The PDK used here is ASAP7 with modified .lib files: the timing, capacitance and power values were changed, while the .lef, .gds and wire RC files are unchanged. All results below are for the modified .lib, and differ from what the original PDK gives.

<file path="config.mk">
export PLATFORM = asap7
export DESIGN_NAME = buffer_port_arbiter_flat
export DESIGN_NICKNAME = d
export VERILOG_FILES = /design/src/rtl/buffer_port_arbiter_if.sv /design/src/rtl/buffer_port_arbiter.sv /design/src/flat_wrapper.sv
export SDC_FILE = /design/constraint.sdc
export NUM_CORES = 1
export LEC_CHECK = 0
export ABC_AREA = 1
export BC_NLDM_LIB_FILES = /design/modified/asap7sc7p5t_AO_RVT_FF_nldm_211120.lib /design/modified/asap7sc7p5t_INVBUF_RVT_FF_nldm_220122.lib /design/modified/asap7sc7p5t_OA_RVT_FF_nldm_211120.lib /design/modified/asap7sc7p5t_SIMPLE_RVT_FF_nldm_211120.lib /design/modified/asap7sc7p5t_SEQ_RVT_FF_nldm_220123.lib
export BUFFER_PORTS_ARGS = -buffer_cell BUFx2_ASAP7_75t_R
export CAP_MARGIN = 15
export CELL_PAD_IN_SITES_DETAIL_PLACEMENT = 0
export CELL_PAD_IN_SITES_GLOBAL_PLACEMENT = 2
export CORE_MARGIN = 0.75
export CORE_UTILIZATION = 27
export CORNER = BC
export DETAILED_ROUTE_END_ITERATION = 16
export PLACE_DENSITY = 0.89
export RECOVER_POWER = 100
export SLEW_MARGIN = 20
export SYNTH_ARGS = -nofsm -noshare
export SYNTH_HDL_FRONTEND = slang
export SYNTH_SLANG_ARGS = --single-unit
</file>
<file path="constraint.sdc">
# times in ps, capacitances in fF
create_clock -name clk -period 300 [get_ports clk]
set_clock_uncertainty 10 [all_clocks]
set_input_delay 60 -clock clk [delete_from_list [all_inputs] [get_ports clk]]
set_output_delay 60 -clock clk [all_outputs]
set_load 0.5 [all_outputs]
</file>
<file path="src/rtl/buffer_port_arbiter_if.sv">
// Single-port on-chip buffer port shared by compute-side bridges and the RAM macro.
interface single_port_ram_intf #(
    parameter int unsigned ADDR_WIDTH = 20,
    parameter int unsigned DATA_WIDTH = 16
);
    logic                  cs;
    logic                  oe;
    logic [ADDR_WIDTH-1:0] addr;
    logic                  W_req;
    logic [DATA_WIDTH-1:0] W_data;
    logic [DATA_WIDTH-1:0] R_data;

    // Requester side: drives the command, receives read data.
    modport compute (
        output cs,
        output oe,
        output addr,
        output W_req,
        output W_data,
        input  R_data
    );

    // Memory side: consumes the command, returns read data.
    modport mem (
        input  cs,
        input  oe,
        input  addr,
        input  W_req,
        input  W_data,
        output R_data
    );
endinterface

</file>
<file path="src/rtl/buffer_port_arbiter.sv">
// Round-robin, burst-locking arbiter that shares one single-port buffer among
// CH_NUM channels and returns tagged read data to the issuing channel.
module buffer_port_arbiter #(
    parameter int unsigned CH_NUM     = 8,
    parameter int unsigned ADDR_WIDTH = 20,
    parameter int unsigned DATA_WIDTH = 16,
    parameter int unsigned RD_LAT     = 1,
    parameter int unsigned ID_W       = $clog2(CH_NUM)
) (
    input  logic                  clk,
    input  logic                  rst_n,
    input  logic [CH_NUM-1:0]     ch_req,
    input  logic [CH_NUM-1:0]     ch_we,
    input  logic [ADDR_WIDTH-1:0] ch_addr  [CH_NUM],
    input  logic [DATA_WIDTH-1:0] ch_wdata [CH_NUM],
    input  logic [CH_NUM-1:0]     ch_last,
    output logic [CH_NUM-1:0]     ch_gnt,
    output logic [CH_NUM-1:0]     ch_rvalid,
    output logic [DATA_WIDTH-1:0] ch_rdata,
    output logic [ID_W-1:0]       owner,
    output logic                  locked,
    single_port_ram_intf.compute  buff_intf
);

    typedef enum logic {
        IDLE = 1'b0,
        LOCK = 1'b1
    } state_t;

    state_t          state;
    logic [ID_W-1:0] rr_ptr;
    logic [ID_W-1:0] win_id;
    logic            win_found;
    logic [ID_W-1:0] acc_id;
    logic            accept;
    logic            acc_we;
    logic            acc_last;

    logic            tag_v  [RD_LAT];
    logic [ID_W-1:0] tag_id [RD_LAT];

    // Round-robin search starting one past the last burst winner.
    always_comb begin : p_search
        int unsigned     idx;
        logic [ID_W-1:0] cand;
        win_id    = '0;
        win_found = 1'b0;
        idx       = 0;
        cand      = '0;
        for (int unsigned i = 1; i <= CH_NUM; i++) begin
            idx = 32'(rr_ptr) + i;
            if (idx >= CH_NUM) begin
                idx = idx - CH_NUM;
            end
            cand = ID_W'(idx);
            if (!win_found && ch_req[cand]) begin
                win_found = 1'b1;
                win_id    = cand;
            end
        end
    end

    // Grant: winner in IDLE, owner only (mirroring its request) in LOCK.
    always_comb begin
        ch_gnt = '0;
        if (rst_n) begin
            if (state == IDLE) begin
                if (win_found) begin
                    ch_gnt[win_id] = 1'b1;
                end
            end else begin
                ch_gnt[owner] = ch_req[owner];
            end
        end
        acc_id   = (state == IDLE) ? win_id : owner;
        accept   = |(ch_req & ch_gnt);
        acc_we   = ch_we[acc_id];
        acc_last = ch_last[acc_id];
    end

    // Arbitration FSM: owner tracking, burst lock and round-robin pointer.
    always_ff @(posedge clk or negedge rst_n) begin
        if (!rst_n) begin
            state  <= IDLE;
            rr_ptr <= ID_W'(CH_NUM - 1);
            owner  <= '0;
        end else if (accept) begin
            owner <= acc_id;
            if (acc_last) begin
                state  <= IDLE;
                rr_ptr <= acc_id;
            end else begin
                state <= LOCK;
            end
        end
    end

    assign locked = (state == LOCK);

    // Register the accepted beat onto the buffer port; address/data hold when idle.
    always_ff @(posedge clk or negedge rst_n) begin
        if (!rst_n) begin
            buff_intf.cs     <= 1'b0;
            buff_intf.oe     <= 1'b0;
            buff_intf.W_req  <= 1'b0;
            buff_intf.addr   <= '0;
            buff_intf.W_data <= '0;
        end else begin
            buff_intf.cs    <= accept;
            buff_intf.oe    <= accept & ~acc_we;
            buff_intf.W_req <= accept & acc_we;
            if (accept) begin
                buff_intf.addr   <= ch_addr[acc_id];
                buff_intf.W_data <= ch_wdata[acc_id];
            end
        end
    end

    // Tag each issued command with its channel (owner still names it) and
    // route R_data to that channel when the tag leaves the pipeline.
    always_ff @(posedge clk or negedge rst_n) begin
        if (!rst_n) begin
            for (int i = 0; i < RD_LAT; i++) begin
                tag_v[i]  <= 1'b0;
                tag_id[i] <= '0;
            end
            ch_rvalid <= '0;
            ch_rdata  <= '0;
        end else begin
            tag_v[0]  <= buff_intf.cs & buff_intf.oe;
            tag_id[0] <= owner;
            for (int i = 1; i < RD_LAT; i++) begin
                tag_v[i]  <= tag_v[i-1];
                tag_id[i] <= tag_id[i-1];
            end
            ch_rvalid <= '0;
            if (tag_v[RD_LAT-1]) begin
                ch_rvalid[tag_id[RD_LAT-1]] <= 1'b1;
                ch_rdata                    <= buff_intf.R_data;
            end
        end
    end

endmodule

</file>
<file path="src/flat_wrapper.sv">
// flat-port wrapper written by rule: the top's interface ports become plain ports
module buffer_port_arbiter_flat 
#(
    parameter int unsigned CH_NUM     = 8,
    parameter int unsigned ADDR_WIDTH = 20,
    parameter int unsigned DATA_WIDTH = 16,
    parameter int unsigned RD_LAT     = 1,
    parameter int unsigned ID_W       = $clog2(CH_NUM)
)
  (clk, rst_n, ch_req, ch_we, ch_addr, ch_wdata, ch_last, ch_gnt, ch_rvalid, ch_rdata, owner, locked, buff_intf_cs, buff_intf_oe, buff_intf_addr, buff_intf_W_req, buff_intf_W_data, buff_intf_R_data);
  single_port_ram_intf #(.ADDR_WIDTH(ADDR_WIDTH), .DATA_WIDTH(DATA_WIDTH)) buff_intf_i ();
  input  logic clk;
  input  logic rst_n;
  input  logic [CH_NUM-1:0] ch_req;
  input  logic [CH_NUM-1:0] ch_we;
  input  logic [ADDR_WIDTH-1:0] ch_addr[CH_NUM];
  input  logic [DATA_WIDTH-1:0] ch_wdata[CH_NUM];
  input  logic [CH_NUM-1:0] ch_last;
  output logic [CH_NUM-1:0] ch_gnt;
  output logic [CH_NUM-1:0] ch_rvalid;
  output logic [DATA_WIDTH-1:0] ch_rdata;
  output logic [ID_W-1:0] owner;
  output logic locked;
  output wire logic [$bits(buff_intf_i.cs)-1:0] buff_intf_cs;
  output wire logic [$bits(buff_intf_i.oe)-1:0] buff_intf_oe;
  output wire logic [$bits(buff_intf_i.addr)-1:0] buff_intf_addr;
  output wire logic [$bits(buff_intf_i.W_req)-1:0] buff_intf_W_req;
  output wire logic [$bits(buff_intf_i.W_data)-1:0] buff_intf_W_data;
  input wire logic [$bits(buff_intf_i.R_data)-1:0] buff_intf_R_data;
  assign buff_intf_cs = buff_intf_i.cs;
  assign buff_intf_oe = buff_intf_i.oe;
  assign buff_intf_addr = buff_intf_i.addr;
  assign buff_intf_W_req = buff_intf_i.W_req;
  assign buff_intf_W_data = buff_intf_i.W_data;
  assign buff_intf_i.R_data = buff_intf_R_data;
  buffer_port_arbiter #(.CH_NUM(CH_NUM), .ADDR_WIDTH(ADDR_WIDTH), .DATA_WIDTH(DATA_WIDTH), .RD_LAT(RD_LAT), .ID_W(ID_W)) u_core (.clk(clk), .rst_n(rst_n), .ch_req(ch_req), .ch_we(ch_we), .ch_addr(ch_addr), .ch_wdata(ch_wdata), .ch_last(ch_last), .ch_gnt(ch_gnt), .ch_rvalid(ch_rvalid), .ch_rdata(ch_rdata), .owner(owner), .locked(locked), .buff_intf(buff_intf_i));
endmodule
</file>
<file path="asap7_excerpts/config.mk">
# Some lines of asap7/config.mk
# A value set with ?= is a default, which the design's own settings replace.
export DONT_USE_CELLS          = *x1p*_ASAP7* *xp*_ASAP7*
export DONT_USE_CELLS          += SDF* ICG*
export MIN_ROUTING_LAYER       ?= M2
export MIN_CLK_ROUTING_LAYER   ?= M4
export MAX_ROUTING_LAYER       ?= M7
</file>
<file path="asap7_excerpts/tech.lef">
# Some lines of asap7/lef/asap7_tech_1x_201209.lef
LAYER M2
  TYPE ROUTING ;
  DIRECTION HORIZONTAL ;
  WIDTH 0.018 ;
  PITCH 0.045 0.036 ;
END M2
LAYER M3
  TYPE ROUTING ;
  DIRECTION VERTICAL ;
  PITCH 0.036 ;
  WIDTH 0.018 ;
END M3
LAYER M4
  TYPE ROUTING ;
  DIRECTION HORIZONTAL ;
  PITCH 0.048 ;
  WIDTH 0.024 ;
END M4
LAYER M5
  TYPE ROUTING ;
  DIRECTION VERTICAL ;
  PITCH 0.048 ;
  WIDTH 0.024 ;
END M5
LAYER M6
  TYPE ROUTING ;
  DIRECTION HORIZONTAL ;
  PITCH 0.064 ;
  WIDTH 0.032 ;
END M6
LAYER M7
  TYPE ROUTING ;
  DIRECTION VERTICAL ;
  PITCH 0.064 ;
  WIDTH 0.032 ;
  TYPE ROUTING ;
  DIRECTION VERTICAL ;
END M7
# Some lines of asap7/lef/asap7sc7p5t_28_R_1x_220121a.lef
SITE asap7sc7p5t
  CLASS CORE ;
  SIZE 0.054 BY 0.270 ;
END asap7sc7p5t
</file>
<file path="asap7_excerpts/setRC.tcl">
# Some lines of asap7/setRC.tcl
# Resistance in kohm and capacitance in fF, per um of wire. Final timing uses extracted values instead.
set_layer_rc -layer M2 -resistance 4.62311E-02 -capacitance 1.84542E-01
set_layer_rc -layer M3 -resistance 3.63251E-02 -capacitance 1.53955E-01
set_layer_rc -layer M4 -resistance 2.03083E-02 -capacitance 1.89434E-01
set_layer_rc -layer M5 -resistance 1.93005E-02 -capacitance 1.71593E-01
set_layer_rc -layer M6 -resistance 1.18619E-02 -capacitance 1.76146E-01
set_layer_rc -layer M7 -resistance 1.25311E-02 -capacitance 1.47030E-01
set_wire_rc -signal -resistance 3.23151E-02 -capacitance 1.73323E-01
set_wire_rc -clock -resistance 5.13971E-02 -capacitance 1.44549E-01
</file>
<file path="asap7_excerpts/modified/cells.lib">
/* modified .lib: these are not the original PDK's values */
/* An excerpt, not the whole library; the values are the modified ones that the flow read. Cells:
   for some kinds of gate, the type with the most instances after synthesis of run 1. It also covers
   part of the worst setup path after synthesis of run 1. Some of that path's arcs have their delay
   table, with only the index points near the path's slews and loads. Of an arc's conditions, only
   those that set its delay on the path are kept. Further tables are examples, with their first few
   index points only. All files have the units and conditions of the first. Other cells, attributes
   and tables are omitted. */
/* /design/modified/asap7sc7p5t_AO_RVT_FF_nldm_211120.lib (modified) */
library (asap7sc7p5t_AO_RVT_FF_nldm_211120) {
  delay_model : table_lookup;
  capacitive_load_unit (1,ff);
  leakage_power_unit : "1pW";
  time_unit : "1ps";
  voltage_unit : "1V";
  nom_voltage : 0.77;
  lu_table_template (delay_template_7x7_x1) {
    variable_1 : input_net_transition;
    variable_2 : total_output_net_capacitance;
  }
  cell (AOI21x1_ASAP7_75t_R) {
    area : 0.11664;
    leakage_power () {
      value : 67.0579;
    }
    pin (Y) {
      direction : output;
      function : "(!A1 * !B) + (!A2 * !B)";
      timing () {
        related_pin : "A2";
        timing_sense : negative_unate;
        timing_type : combinational;
        cell_fall (delay_template_7x7_x1) {
          index_1 ("10, 20, 40");
          index_2 ("0.72, 1.44, 2.88");
          values ( \
            "6.99842, 8.59768, 11.5673", \
            "8.33957, 10.1474, 13.441", \
            "10.1279, 12.404, 16.2335" \
          );
        }
      }
    }
    pin (A1) {
      direction : input;
      capacitance : 0.818261;
    }
    pin (A2) {
      direction : input;
      capacitance : 0.719248;
    }
    pin (B) {
      direction : input;
      capacitance : 0.819469;
    }
  }
}
/* /design/modified/asap7sc7p5t_INVBUF_RVT_FF_nldm_220122.lib (modified) */
library (asap7sc7p5t_INVBUF_RVT_FF_nldm_211120) {
  lu_table_template (delay_template_7x7_x1) {
    variable_1 : input_net_transition;
    variable_2 : total_output_net_capacitance;
  }
  cell (BUFx2_ASAP7_75t_R) {
    area : 0.0729;
    leakage_power () {
      value : 120.9;
    }
    pin (Y) {
      direction : output;
      function : "A";
      timing () {
        related_pin : "A";
        timing_sense : positive_unate;
        timing_type : combinational;
        cell_rise (delay_template_7x7_x1) {
          index_1 ("10, 20, 40");
          index_2 ("5.76, 11.52, 23.04");
          values ( \
            "22.8641, 31.3985, 48.1743", \
            "25.8427, 34.376, 51.1636", \
            "30.0198, 38.6344, 55.4294" \
          );
        }
      }
    }
    pin (A) {
      direction : input;
      capacitance : 0.421241;
    }
  }
  cell (INVx1_ASAP7_75t_R) {
    area : 0.04374;
    leakage_power () {
      value : 46.315;
    }
    pin (Y) {
      direction : output;
      function : "!A";
    }
    pin (A) {
      direction : input;
      capacitance : 0.464927;
    }
  }
  cell (INVx4_ASAP7_75t_R) {
    area : 0.08748;
    pin (Y) {
      direction : output;
      function : "!A";
      timing () {
        related_pin : "A";
        timing_sense : negative_unate;
        timing_type : combinational;
        cell_fall (delay_template_7x7_x1) {
          index_1 ("5, 10, 20");
          index_2 ("2.88, 5.76");
          values ( \
            "5.75705, 7.95127", \
            "7.14827, 9.86658", \
            "8.98393, 12.5299" \
          );
        }
      }
    }
    pin (A) {
      direction : input;
      capacitance : 1.76344;
    }
  }
}
/* /design/modified/asap7sc7p5t_OA_RVT_FF_nldm_211120.lib (modified) */
library (asap7sc7p5t_OA_RVT_FF_nldm_211120) {
  lu_table_template (delay_template_7x7_x1) {
    variable_1 : input_net_transition;
    variable_2 : total_output_net_capacitance;
  }
  power_lut_template (power_template_7x7_x1) {
    variable_1 : input_transition_time;
    variable_2 : total_output_net_capacitance;
  }
  cell (OAI21x1_ASAP7_75t_R) {
    area : 0.11664;
    leakage_power () {
      value : 63.1865;
    }
    pin (Y) {
      direction : output;
      function : "(!A1 * !A2) + (!B)";
      timing () {
        related_pin : "B";
        timing_sense : negative_unate;
        timing_type : combinational;
        when : "(!A1 * A2)";
        cell_rise (delay_template_7x7_x1) {
          index_1 ("5, 10, 20");
          index_2 ("0.72, 1.44, 2.88");
          values ( \
            "3.47678, 4.269, 5.83123", \
            "4.44318, 5.44968, 7.11631", \
            "5.78209, 7.1511, 9.32863" \
          );
        }
      }
      internal_power () {
        related_pin : "B";
        when : "(!A1 * A2)";
        rise_power (power_template_7x7_x1) {
          index_1 ("5, 10, 20");
          index_2 ("0.72, 1.44, 2.88");
          values ( \
            "0.416948, 0.42501, 0.436223", \
            "0.407289, 0.412154, 0.422433", \
            "0.407404, 0.411096, 0.414943" \
          );
        }
      }
    }
    pin (A1) {
      direction : input;
      capacitance : 1.22682;
    }
    pin (A2) {
      direction : input;
      capacitance : 1.06813;
    }
    pin (B) {
      direction : input;
      capacitance : 1.3651;
    }
  }
}
/* /design/modified/asap7sc7p5t_SIMPLE_RVT_FF_nldm_211120.lib (modified) */
library (asap7sc7p5t_SIMPLE_RVT_FF_nldm_250407) {
  lu_table_template (delay_template_7x7) {
    variable_1 : input_net_transition;
    variable_2 : total_output_net_capacitance;
  }
  power_lut_template (power_template_7x7) {
    variable_1 : input_transition_time;
    variable_2 : total_output_net_capacitance;
  }
  cell (AND2x2_ASAP7_75t_R) {
    area : 0.08748;
    cell_leakage_power : 81.3367;
    leakage_power () {
      value : 81.3367;
    }
    pin (Y) {
      direction : output;
      function : "(A * B)";
      timing () {
        related_pin : "A";
        timing_sense : positive_unate;
        timing_type : combinational;
        cell_fall (delay_template_7x7) {
          index_1 ("5, 10");
          index_2 ("1.44, 2.88, 5.76, 11.52");
          values ( \
            "10.0565, 11.5907, 14.1986, 18.9448", \
            "11.2131, 12.7473, 15.3584, 20.11" \
          );
        }
      }
      internal_power () {
        related_pin : "B";
        rise_power (power_template_7x7) {
          index_1 ("5, 10, 20");
          index_2 ("1.44, 2.88");
          values ( \
            "0.525501, 0.54305", \
            "0.517555, 0.532894", \
            "0.507555, 0.517043" \
          );
        }
      }
    }
    pin (A) {
      direction : input;
      capacitance : 0.480698;
    }
    pin (B) {
      direction : input;
      capacitance : 0.490459;
    }
  }
  cell (NAND2x1_ASAP7_75t_R) {
    area : 0.08748;
    cell_leakage_power : 61.3392;
    leakage_power () {
      value : 61.3392;
    }
    pin (Y) {
      direction : output;
      function : "(!A) + (!B)";
    }
    pin (A) {
      direction : input;
      capacitance : 0.895553;
    }
    pin (B) {
      direction : input;
      capacitance : 0.896856;
    }
  }
  cell (NAND2x2_ASAP7_75t_R) {
    area : 0.1458;
    pin (Y) {
      direction : output;
      function : "(!A) + (!B)";
      timing () {
        related_pin : "A";
        timing_sense : negative_unate;
        timing_type : combinational;
        cell_rise (delay_template_7x7) {
          index_1 ("5, 10, 20");
          index_2 ("1.44, 2.88");
          values ( \
            "7.85627, 9.91427", \
            "9.53559, 11.6061", \
            "12.4697, 14.948" \
          );
        }
      }
    }
    pin (A) {
      direction : input;
      capacitance : 1.74224;
    }
    pin (B) {
      direction : input;
      capacitance : 1.84406;
    }
  }
  cell (NOR2x1_ASAP7_75t_R) {
    area : 0.08748;
    cell_leakage_power : 38.992;
    leakage_power () {
      value : 38.992;
    }
    pin (Y) {
      direction : output;
      function : "(!A * !B)";
      timing () {
        related_pin : "A";
        timing_sense : negative_unate;
        timing_type : combinational;
        cell_rise (delay_template_7x7) {
          index_1 ("5, 10");
          index_2 ("0.72, 1.44, 2.88");
          values ( \
            "7.55087, 9.65316, 13.765", \
            "8.90717, 11.0766, 15.2089" \
          );
        }
      }
    }
    pin (A) {
      direction : input;
      capacitance : 0.947813;
    }
    pin (B) {
      direction : input;
      capacitance : 0.960645;
    }
  }
  cell (OR4x1_ASAP7_75t_R) {
    area : 0.10206;
    cell_leakage_power : 50.5347;
    leakage_power () {
      value : 50.5347;
    }
    pin (Y) {
      direction : output;
      function : "(A) + (B) + (C) + (D)";
      timing () {
        related_pin : "A";
        timing_sense : positive_unate;
        timing_type : combinational;
        cell_rise (delay_template_7x7) {
          index_1 ("5, 10, 20");
          index_2 ("0.72, 1.44");
          values ( \
            "9.26357, 11.1763", \
            "10.5872, 12.5022", \
            "12.4117, 14.3649" \
          );
        }
      }
    }
    pin (A) {
      direction : input;
      capacitance : 0.663499;
    }
    pin (B) {
      direction : input;
      capacitance : 0.619781;
    }
    pin (C) {
      direction : input;
      capacitance : 0.618457;
    }
    pin (D) {
      direction : input;
      capacitance : 0.636747;
    }
  }
  cell (TIEHIx1_ASAP7_75t_R) {
    area : 0.04374;
    cell_leakage_power : 1.22808;
    leakage_power () {
      value : 1.22808;
    }
    pin (H) {
      direction : output;
      function : "1";
    }
  }
  cell (XOR2x2_ASAP7_75t_R) {
    area : 0.16038;
    cell_leakage_power : 197.15;
    leakage_power () {
      value : 197.15;
    }
    pin (Y) {
      direction : output;
      function : "(A * !B) + (!A * B)";
      timing () {
        related_pin : "A";
        timing_sense : non_unate;
        timing_type : combinational;
        cell_rise (delay_template_7x7) {
          index_1 ("5, 10");
          index_2 ("1.44, 2.88");
          values ( \
            "19.7156, 21.9221", \
            "20.9679, 23.178" \
          );
        }
      }
    }
    pin (A) {
      direction : input;
      capacitance : 0.826536;
    }
    pin (B) {
      direction : input;
      capacitance : 0.897844;
    }
  }
}
/* /design/modified/asap7sc7p5t_SEQ_RVT_FF_nldm_220123.lib (modified) */
library (asap7sc7p5t_SEQ_RVT_FF_nldm_220123) {
  lu_table_template (delay_template_7x7) {
    variable_1 : input_net_transition;
    variable_2 : total_output_net_capacitance;
  }
  power_lut_template (passive_power_template_7x1) {
    variable_1 : input_transition_time;
  }
  cell (DFFASRHQNx1_ASAP7_75t_R) {
    area : 0.37908;
    leakage_power () {
      value : 163.977;
    }
    pin (QN) {
      direction : output;
      function : "IQN";
      timing () {
        related_pin : "CLK";
        timing_sense : non_unate;
        timing_type : rising_edge;
        cell_rise (delay_template_7x7) {
          index_1 ("5, 10");
          index_2 ("0.72, 1.44, 2.88");
          values ( \
            "48.0271, 52.6185, 60.197", \
            "49.9967, 54.6013, 62.1834" \
          );
        }
      }
    }
    pin (CLK) {
      direction : input;
      capacitance : 0.33208;
      internal_power () {
        when : "(!D * !RESETN * !SETN * !QN)";
        rise_power (passive_power_template_7x1) {
          index_1 ("5, 10");
          values ( \
            "0.337845, 0.332957" \
          );
        }
      }
    }
    pin (D) {
      direction : input;
      capacitance : 0.411463;
    }
    pin (RESETN) {
      direction : input;
      capacitance : 0.52992;
    }
    pin (SETN) {
      direction : input;
      capacitance : 0.768544;
    }
    ff (IQN,IQNN) {
      clear : "!SETN";
      clocked_on : "CLK";
      next_state : "!D";
      preset : "!RESETN";
    }
  }
}
</file>
Results with the modified .lib:
---- Use of the excerpt's cells after synthesis of run 1 ----
cells by type
  library cell                   number  area (um2)
  AND2x2                         338     29.568
  OAI21x1                        270     31.493
  AOI21x1                        97      11.314
  INVx1                          84      3.674
  DFFASRHQNx1                    74      28.052
  BUFx2                          47      3.426
  NAND2x1                        44      3.849
  NOR2x1                         6       0.525
  XOR2x2                         4       0.642
  NAND2x2                        4       0.583
  OR4x1                          2       0.204
  INVx4                          1       0.087
  TIEHIx1                        1       0.044
  types not in the excerpt (17)  118     12.131
  all cells                      1090    125.592

---- Worst setup path after synthesis of run 1, arc by arc ----
No wires, ideal clock.
start of the path
  path type ............................... flip-flop to flip-flop
  clock arrival at the launching flip-flop .. 0.0 ps
arcs
  library cell  timing arc  transitions   input slew (ps)  load (fF)  arc delay (ps)  arrival at the output (ps)
  DFFASRHQNx1   CLK to QN   rise to rise  0.0              0.97       47.7            47.7
  BUFx6f        A to Y      rise to rise  19.8             5.31       18.3            66.0
  INVx4         A to Y      rise to fall  9.9              4.59       8.7             74.7
  BUFx12f       A to Y      fall to fall  10.4             10.07      16.8            91.5
  NAND2x1       B to Y      fall to rise  9.5              1.44       9.9             101.5
  AOI21x1       A2 to Y     rise to fall  13.2             2.43       11.2            112.7
  OAI21x1       A1 to Y     fall to rise  17.3             1.22       9.6             122.3
  AND2x2        B to Y      rise to rise  11.9             3.38       13.4            135.7
  AND3x1        B to Y      rise to rise  9.6              2.49       16.0            151.7
  AND3x1        A to Y      rise to rise  13.0             1.63       14.5            166.2
  INVx1         A to Y      rise to fall  9.8              0.47       6.5             172.7
  AND2x2        A to Y      fall to fall  6.8              1.37       10.4            183.1
  OAI21x1       B to Y      fall to rise  4.8              1.99       4.8             187.9
  OA21x2        B to Y      rise to rise  13.6             1.84       14.2            202.1
  NAND2x2       B to Y      rise to fall  7.7              4.56       9.5             211.6
  OAI21x1       A1 to Y     fall to rise  15.5             1.55       10.0            221.6
  OAI21x1       A2 to Y     rise to fall  12.8             0.47       5.3             226.8
  AND2x2        A to Y      fall to fall  6.0              3.27       12.2            239.0
  NAND2x2       A to Y      fall to rise  7.9              2.24       10.0            249.0
  BUFx2         A to Y      rise to rise  12.4             13.64      35.2            284.2
  OAI21x1       B to Y      rise to fall  47.5             1.37       11.7            295.9
  OAI21x1       B to Y      fall to rise  14.3             0.41       4.5             300.4
end of the path
  arrival time ............................ 300.4 ps
  required time ........................... 270.5 ps
  slack ................................... -29.9 ps

Results with the modified .lib:
==> results of run 1 <==
## final timing paths
| path | slack, ps | endpoint | startpoint | depth (start not counted) |
|---|---|---|---|---|
| max reg2reg | -78 | u_core.buff_intf.addr[16] | u_core.rr_ptr[0] | 22 |
| max | -80 | ch_gnt[6] | u_core.rr_ptr[0] | 16 |
| min reg2reg | 34 | u_core.buff_intf.addr[19] | u_core.buff_intf.addr[19] | 1 |
| min in group asynchronous | 34 | u_core.buff_intf.addr[0] | rst_n | 2 |
| min | 20 | u_core.ch_rdata[15] | buff_intf_R_data[15] | 3 |
| max in group asynchronous | 184 | u_core.rr_ptr[2] | rst_n | 2 |
## cells by family after synthesis
kind of cell | synth area share, %
XOR/XNOR | 0.7662
AO/OA/AOI/OAI | 37.04
buffers and inverters | 9.995
other | 0.03483
flip-flops | 22.34
AND/OR/NAND/NOR | 29.82
## what timing repair did
| item | 4_1_cts | 5_1_grt |
|---|---|---|
| resized for setup | 72 | 13 |
| setup endpoints to repair | 54 | 54 |
| setup buffers | 25 | 10 |
| pin swaps | 32 | 18 |
| cloned | 3 | 0 |
## cells in the mapped netlist, types with 11 or more instances
| library cell | count | area [um^2] |
|---|---|---|
| AND2x2 | 338 | 29.57 |
| AND3x1 | 20 | 1.750 |
| AO21x1 | 16 | 1.400 |
| AOI21x1 | 97 | 11.31 |
| BUFx2 | 47 | 3.426 |
| BUFx3 | 31 | 2.712 |
| BUFx6f | 11 | 1.604 |
| DFFASRHQNx1 | 74 | 28.05 |
| INVx1 | 84 | 3.674 |
| NAND2x1 | 44 | 3.849 |
| OA21x2 | 13 | 1.327 |
| OAI21x1 | 270 | 31.49 |
## metrics by stage
step,hold WS [ps],cells
6_report,19.50,1833
5_1_grt,14.90,1833
4_1_cts,15.83,1826
3_5_place_dp,33.88,1782
3_3_place_gp,33.85,1782
2_1_floorplan,16.47,1163
## area by class of cell
cell class / count / area [um^2]
tie cells: 74 / 3.237
fillers: 2380 / 278.1
well taps: 158 / 4.607
repair buffers: 589 / 51.41
multi-input cells: 832 / 86.77
clock buffers: 11 / 2.449
flip-flops and latches: 74 / 28.05
inverters: 90 / 4.287
clock inverters: 5 / 0.7144
## sequential cells by signal, summed over array words and instances, names as in the netlist
register and cells:
u_core.tag_v 1, u_core.ch_rvalid 8, u_core.buff_intf.cs 1, u_core.ch_rdata 16, u_core.rr_ptr 3, u_core.tag_id 3, u_core.buff_intf.addr 20, u_core.locked 1
u_core.buff_intf.oe 1, u_core.owner 3, u_core.buff_intf.W_req 1, u_core.buff_intf.W_data 16
## worst max-delay path: stages (launching register included)
cell	delay [ps]
DFFASRHQNx1	53
BUFx6f	23
BUFx12f	19
NAND2x2	9
AOI21x1	13
OAI21x1	11
AND2x4	11
AND3x4	15
AND3x4	14
AND3x4	13
INVx2	7
OA21x2	14
NAND2x2	13
OAI21x1	8
BUFx3	14
AND2x2	11
BUFx6f	12
## cell usage in the layout (no fill, tap or decap), types with 3 or more instances in the layout
cell type,netlist,layout
AND2x2,338,333
NAND3x1,3,3
BUFx2,47,396
AND3x1,20,15
AO21x1,16,16
OA21x2,13,13
NAND2x1,44,29
AND3x4,0,4
DFFASRHQNx1,74,74
BUFx6f,11,63
BUFx12f,2,11
OA211x2,6,6
BUFx3,31,117
AOI21x1,97,97
AND2x4,0,5
XOR2x2,4,4
TIEHIx1,1,74
BUFx8,0,9
INVx2,5,8
NOR2x1,6,6
OAI21x1,270,270
NAND2x2,4,19
INVx1,84,78
INVx3,0,3
## per-layer routing
layer	part of all wire (%)	track usage, %	wire (um)
M7	0	0	0
M6	0	0	0
M5	6.8	3.841	277
M4	10	4.027	416
M3	45	17.80	1855
M2	38	20.13	1544
==> impl_metrics.tcl, run 1 <==
set metrics [dict create \
    period_share_pct 126.5 \
    grtUsageTotal_pct 9.316 \
    final-setup-viol-count 54 \
    clock_latency_ps 46 \
    slew_headroom_pct 68.92 \
    nets 2000 \
    synth_ff_type "DFFASRHQNx1" \
    finalMaxSlewViolations 0 \
    final_area_um2 181.5 \
    dr.pass1.iters 3 \
    drt.antenna.violating_nets 0 \
    arrival_ps 310 \
    period_minus_slack_ps 379.6 \
    die_x_um 23.07 \
    critPathRequiredTime_ps 230 \
    rsz0062_at_grt "yes" \
    first_global_vias 11771 \
    antennaDiodeCount 0 \
    violations "negative setup slack" \
    place_congestion 0.5941 \
    ioPinCount 405 \
    die-area_um2 532.1 \
    drive_above_1_share_pct 60.12 \
    critPathKind "flop to output pin" \
    hold_buffers 0 \
    syn_inst 1090 \
    max_freq_mhz 2635 \
    cap_violations 0 \
    cts_tree "built" \
    cp-start-kind "flop" \
    drt-initial-drc-count 92 \
    synth_cell_types 30 \
    critPathMaxFanout 8 \
    endpoint_kind "output pin" \
    wire_per_inst_um 2.233 \
    cts_buffers 9 \
    clock_sinks 74 \
    drc 0 \
    place_ws_ps -54.55 \
    ys_ff_latch 74 \
    area_growth_pct 44.53 \
    ctsRootBufferMaster "BUFx8" \
    tns_ps -3773 \
    wl_um 4094 \
    hpwl_um 3401 \
    start_util_pct 27.33 \
    path_clk_slew_ps 14 \
    hold_violations 0 \
    vias 11637 \
    grt_pass1_wl_um 6219 \
    ys.warnings.count 1 \
    htreeDepth 3 \
    setup_slack_ps -79.56 \
    vias_per_cell 6.349 \
    core_region_area_um2 459.6 \
    ys_seq_area_share_pct 22.34 \
    rows 79 \
    tightest_slew_ps 99.47 \
    utilization_pct 39.50 \
    cts_max_path_buffers 2 \
    gr-total-overflow 0 \
    postPlaceCellArea_um2 170.9 \
    outcome "finished, violations left" \
    async_flop_share_pct 100.0 \
    dieHeight_um 23.07 \
    postSynthAreaPerCell_um2 0.1152 \
    grt_max_degree 75 \
    netlist_area_um2 125.6 \
    hp-class "input port to flop" \
    port_buffers 404 \
]
Power of run 1 is left out: the tool's default activity adds up to more than one toggle a clock period on the data nets, which glitch-free logic cannot reach.
==> inputs of run 2 (changes only) <==
--- a/constraint.sdc
+++ b/constraint.sdc
@@ -4,3 +4,3 @@
 set_input_delay 60 -clock clk [delete_from_list [all_inputs] [get_ports clk]]
 set_output_delay 60 -clock clk [all_outputs]
-set_load 0.5 [all_outputs]
+set_load 5 [all_outputs]
Results with the modified .lib:
==> run 2 against run 1 <==
- the run still ends with negative setup slack unresolved
- core utilization up 0.85 points
- first-iteration DRC count rose by 9.8%
- wire length rose by 2.0%
- maximum frequency decreased by 0.74%
- sequential share of layout area shrank 0.32 points
- non-clock buffer count down 3
- count of clock-buffer cells in the layout shrank 2
- worst hold slack got worse by 14 ps
- register-to-register slack better by 9 ps
==> impl_metrics.tcl, run 2 (same netlist as run 1, synthesis figures left out) <==
set metrics [dict create \
    outcome "finished, violations left" \
    violations "negative setup slack" \
    final_cell_mix "BUFx2 (402), AND2x2 (313), OAI21x1 (270), AOI21x1 (97), BUFx3 (92)" \
    start_util_pct 27.33 \
    grt_pass1_wl_um 6243 \
    setup_slack_ps -82.39 \
    regArea_um2 28.05 \
    multi_input_area_um2 88.33 \
    largest_register "u_core.buff_intf.addr" \
    dieHeight_um 23.07 \
    hold_buffers 0 \
    port_buffers 404 \
    max_freq_mhz 2615 \
    final.fill_count 2360 \
    period_share_pct 127.5 \
    cap_violations 0 \
    top_regs "u_core.buff_intf.addr: 20 flops, u_core.buff_intf.W_data: 16 flops, u_core.ch_rdata: 16 flops" \
    vias 11767 \
    clock_latency_ps 45 \
    final_common_cell "BUFx2" \
    path_clk_slew_ps 14 \
    ioPinCount 405 \
    gr-total-overflow 0 \
    drt.antenna.violating_nets 0 \
    critPathRequiredTime_ps 230 \
    hpwl_um 3325 \
    cts_max_path_buffers 2 \
    wl_um 4175 \
    cts_tree "built" \
    die-area_um2 532.1 \
    period_minus_slack_ps 382.4 \
    hold_violations 0 \
    htreeDepth 3 \
    critPathKind "flop to output pin" \
    critPathMaxFanout 6 \
    hp-class "input port to asynchronous set/reset pin" \
    drc 0 \
    tightest_slew_ps 139.8 \
    ctsRootBufferMaster "BUFx8" \
    arrival_ps 312 \
    finalMaxSlewViolations 0 \
    vias_per_cell 6.420 \
    first_global_vias 11640 \
    slowest_delay_ps 57 \
    core_region_area_um2 459.6 \
    die_x_um 23.07 \
    rsz0062_at_grt "yes" \
    cp-start-kind "flop" \
    grtUsageTotal_pct 9.380 \
    nets 2000 \
    place_ws_ps -52.08 \
    area_growth_pct 47.63 \
    tns_ps -3321 \
    wire_per_inst_um 2.278 \
    endpoint_kind "output pin" \
    cpMaxStageDelayCell "DFFASRHQNx1" \
    drive_above_1_share_pct 60.36 \
    final-setup-viol-count 54 \
    grt_max_degree 72 \
    largest_reg_flops 20 \
    slew_headroom_pct 56.31 \
    antennaDiodeCount 0 \
    worstPathCellList "BUFx6f > XOR2x2 > AOI21x1 > BUFx3 > OAI21x1 > AND2x2 > INVx1 > AND4x1 > NAND2x1 > AND3x2 > NAND3x1 > OAI21x1 > BUFx3 > AND2x2 > BUFx6f" \
    place_congestion 0.6095 \
    drt-initial-drc-count 101 \
    dr.pass1.iters 4 \
    clock_sinks 74 \
    cts_buffers 9 \
    rows 79 \
]
## run 2: what timing repair did
item	CTS	global route
setup buffers	22	16
endpoints found under the setup margin	54	54
resized for setup	132	45
cloned	20	5
pin swaps	39	38
## run 2: final cells by class
| class | instances | area share [%] |
|---|---|---|
| timing repair buffer | 586 | 29.18 |
| tie | 74 | 1.746 |
| clock buffer | 9 | 0.8493 |
| sequential | 74 | 15.13 |
| inverter | 90 | 2.383 |
| multi-input combinational | 833 | 47.64 |
| clock inverter | 7 | 0.4875 |
| timing repair inverter | 2 | 0.1022 |
| tap | 158 | 2.485 |
## run 2: worst max-delay path: cells and delay by family (launching register included)
kind / cells / cell delay (ps)
compound gates: 3 / 29
xor+xnor: 1 / 27
buf+inv: 5 / 77
flops: 1 / 57
simple gates: 6 / 74
## run 2: path summary, 6_finish.rpt
check,start,endpoint,slack [ps],cells past startpoint
max in group asynchronous,rst_n,u_core.rr_ptr[2],150,2
max,u_core.rr_ptr[0],ch_gnt[1],-82,15
min reg2reg,u_core.buff_intf.W_data[14],u_core.buff_intf.W_data[14],34,1
max reg2reg,u_core.rr_ptr[0],u_core.buff_intf.W_data[9],-69,22
min in group clk,buff_intf_R_data[7],u_core.ch_rdata[7],20,3
min,rst_n,u_core.owner[1],6,1
## run 2: metrics by stage
stage / util (%) / hold WS (ps) / area [um^2] / cells
final: 40.34 / 5.707 / 185.4 / 1833
after global routing: 40.34 / 3.445 / 185.4 / 1833
after CTS: 39.43 / 2.859 / 181.2 / 1814
after detailed placement: 36.66 / 33.76 / 168.5 / 1757
after global placement: 36.66 / 34.13 / 168.5 / 1757
after floorplan: - / 16.47 / 130.5 / 1163
## run 2: per-layer routing
metal / track usage [%] / routed length, um
M5: 3.856 / 293
M2: 20.49 / 1570
M6: 0 / 0
M3: 18.02 / 1923
M4: 3.707 / 387
M7: 0 / 0
Power of run 2 is left out for the same reason.
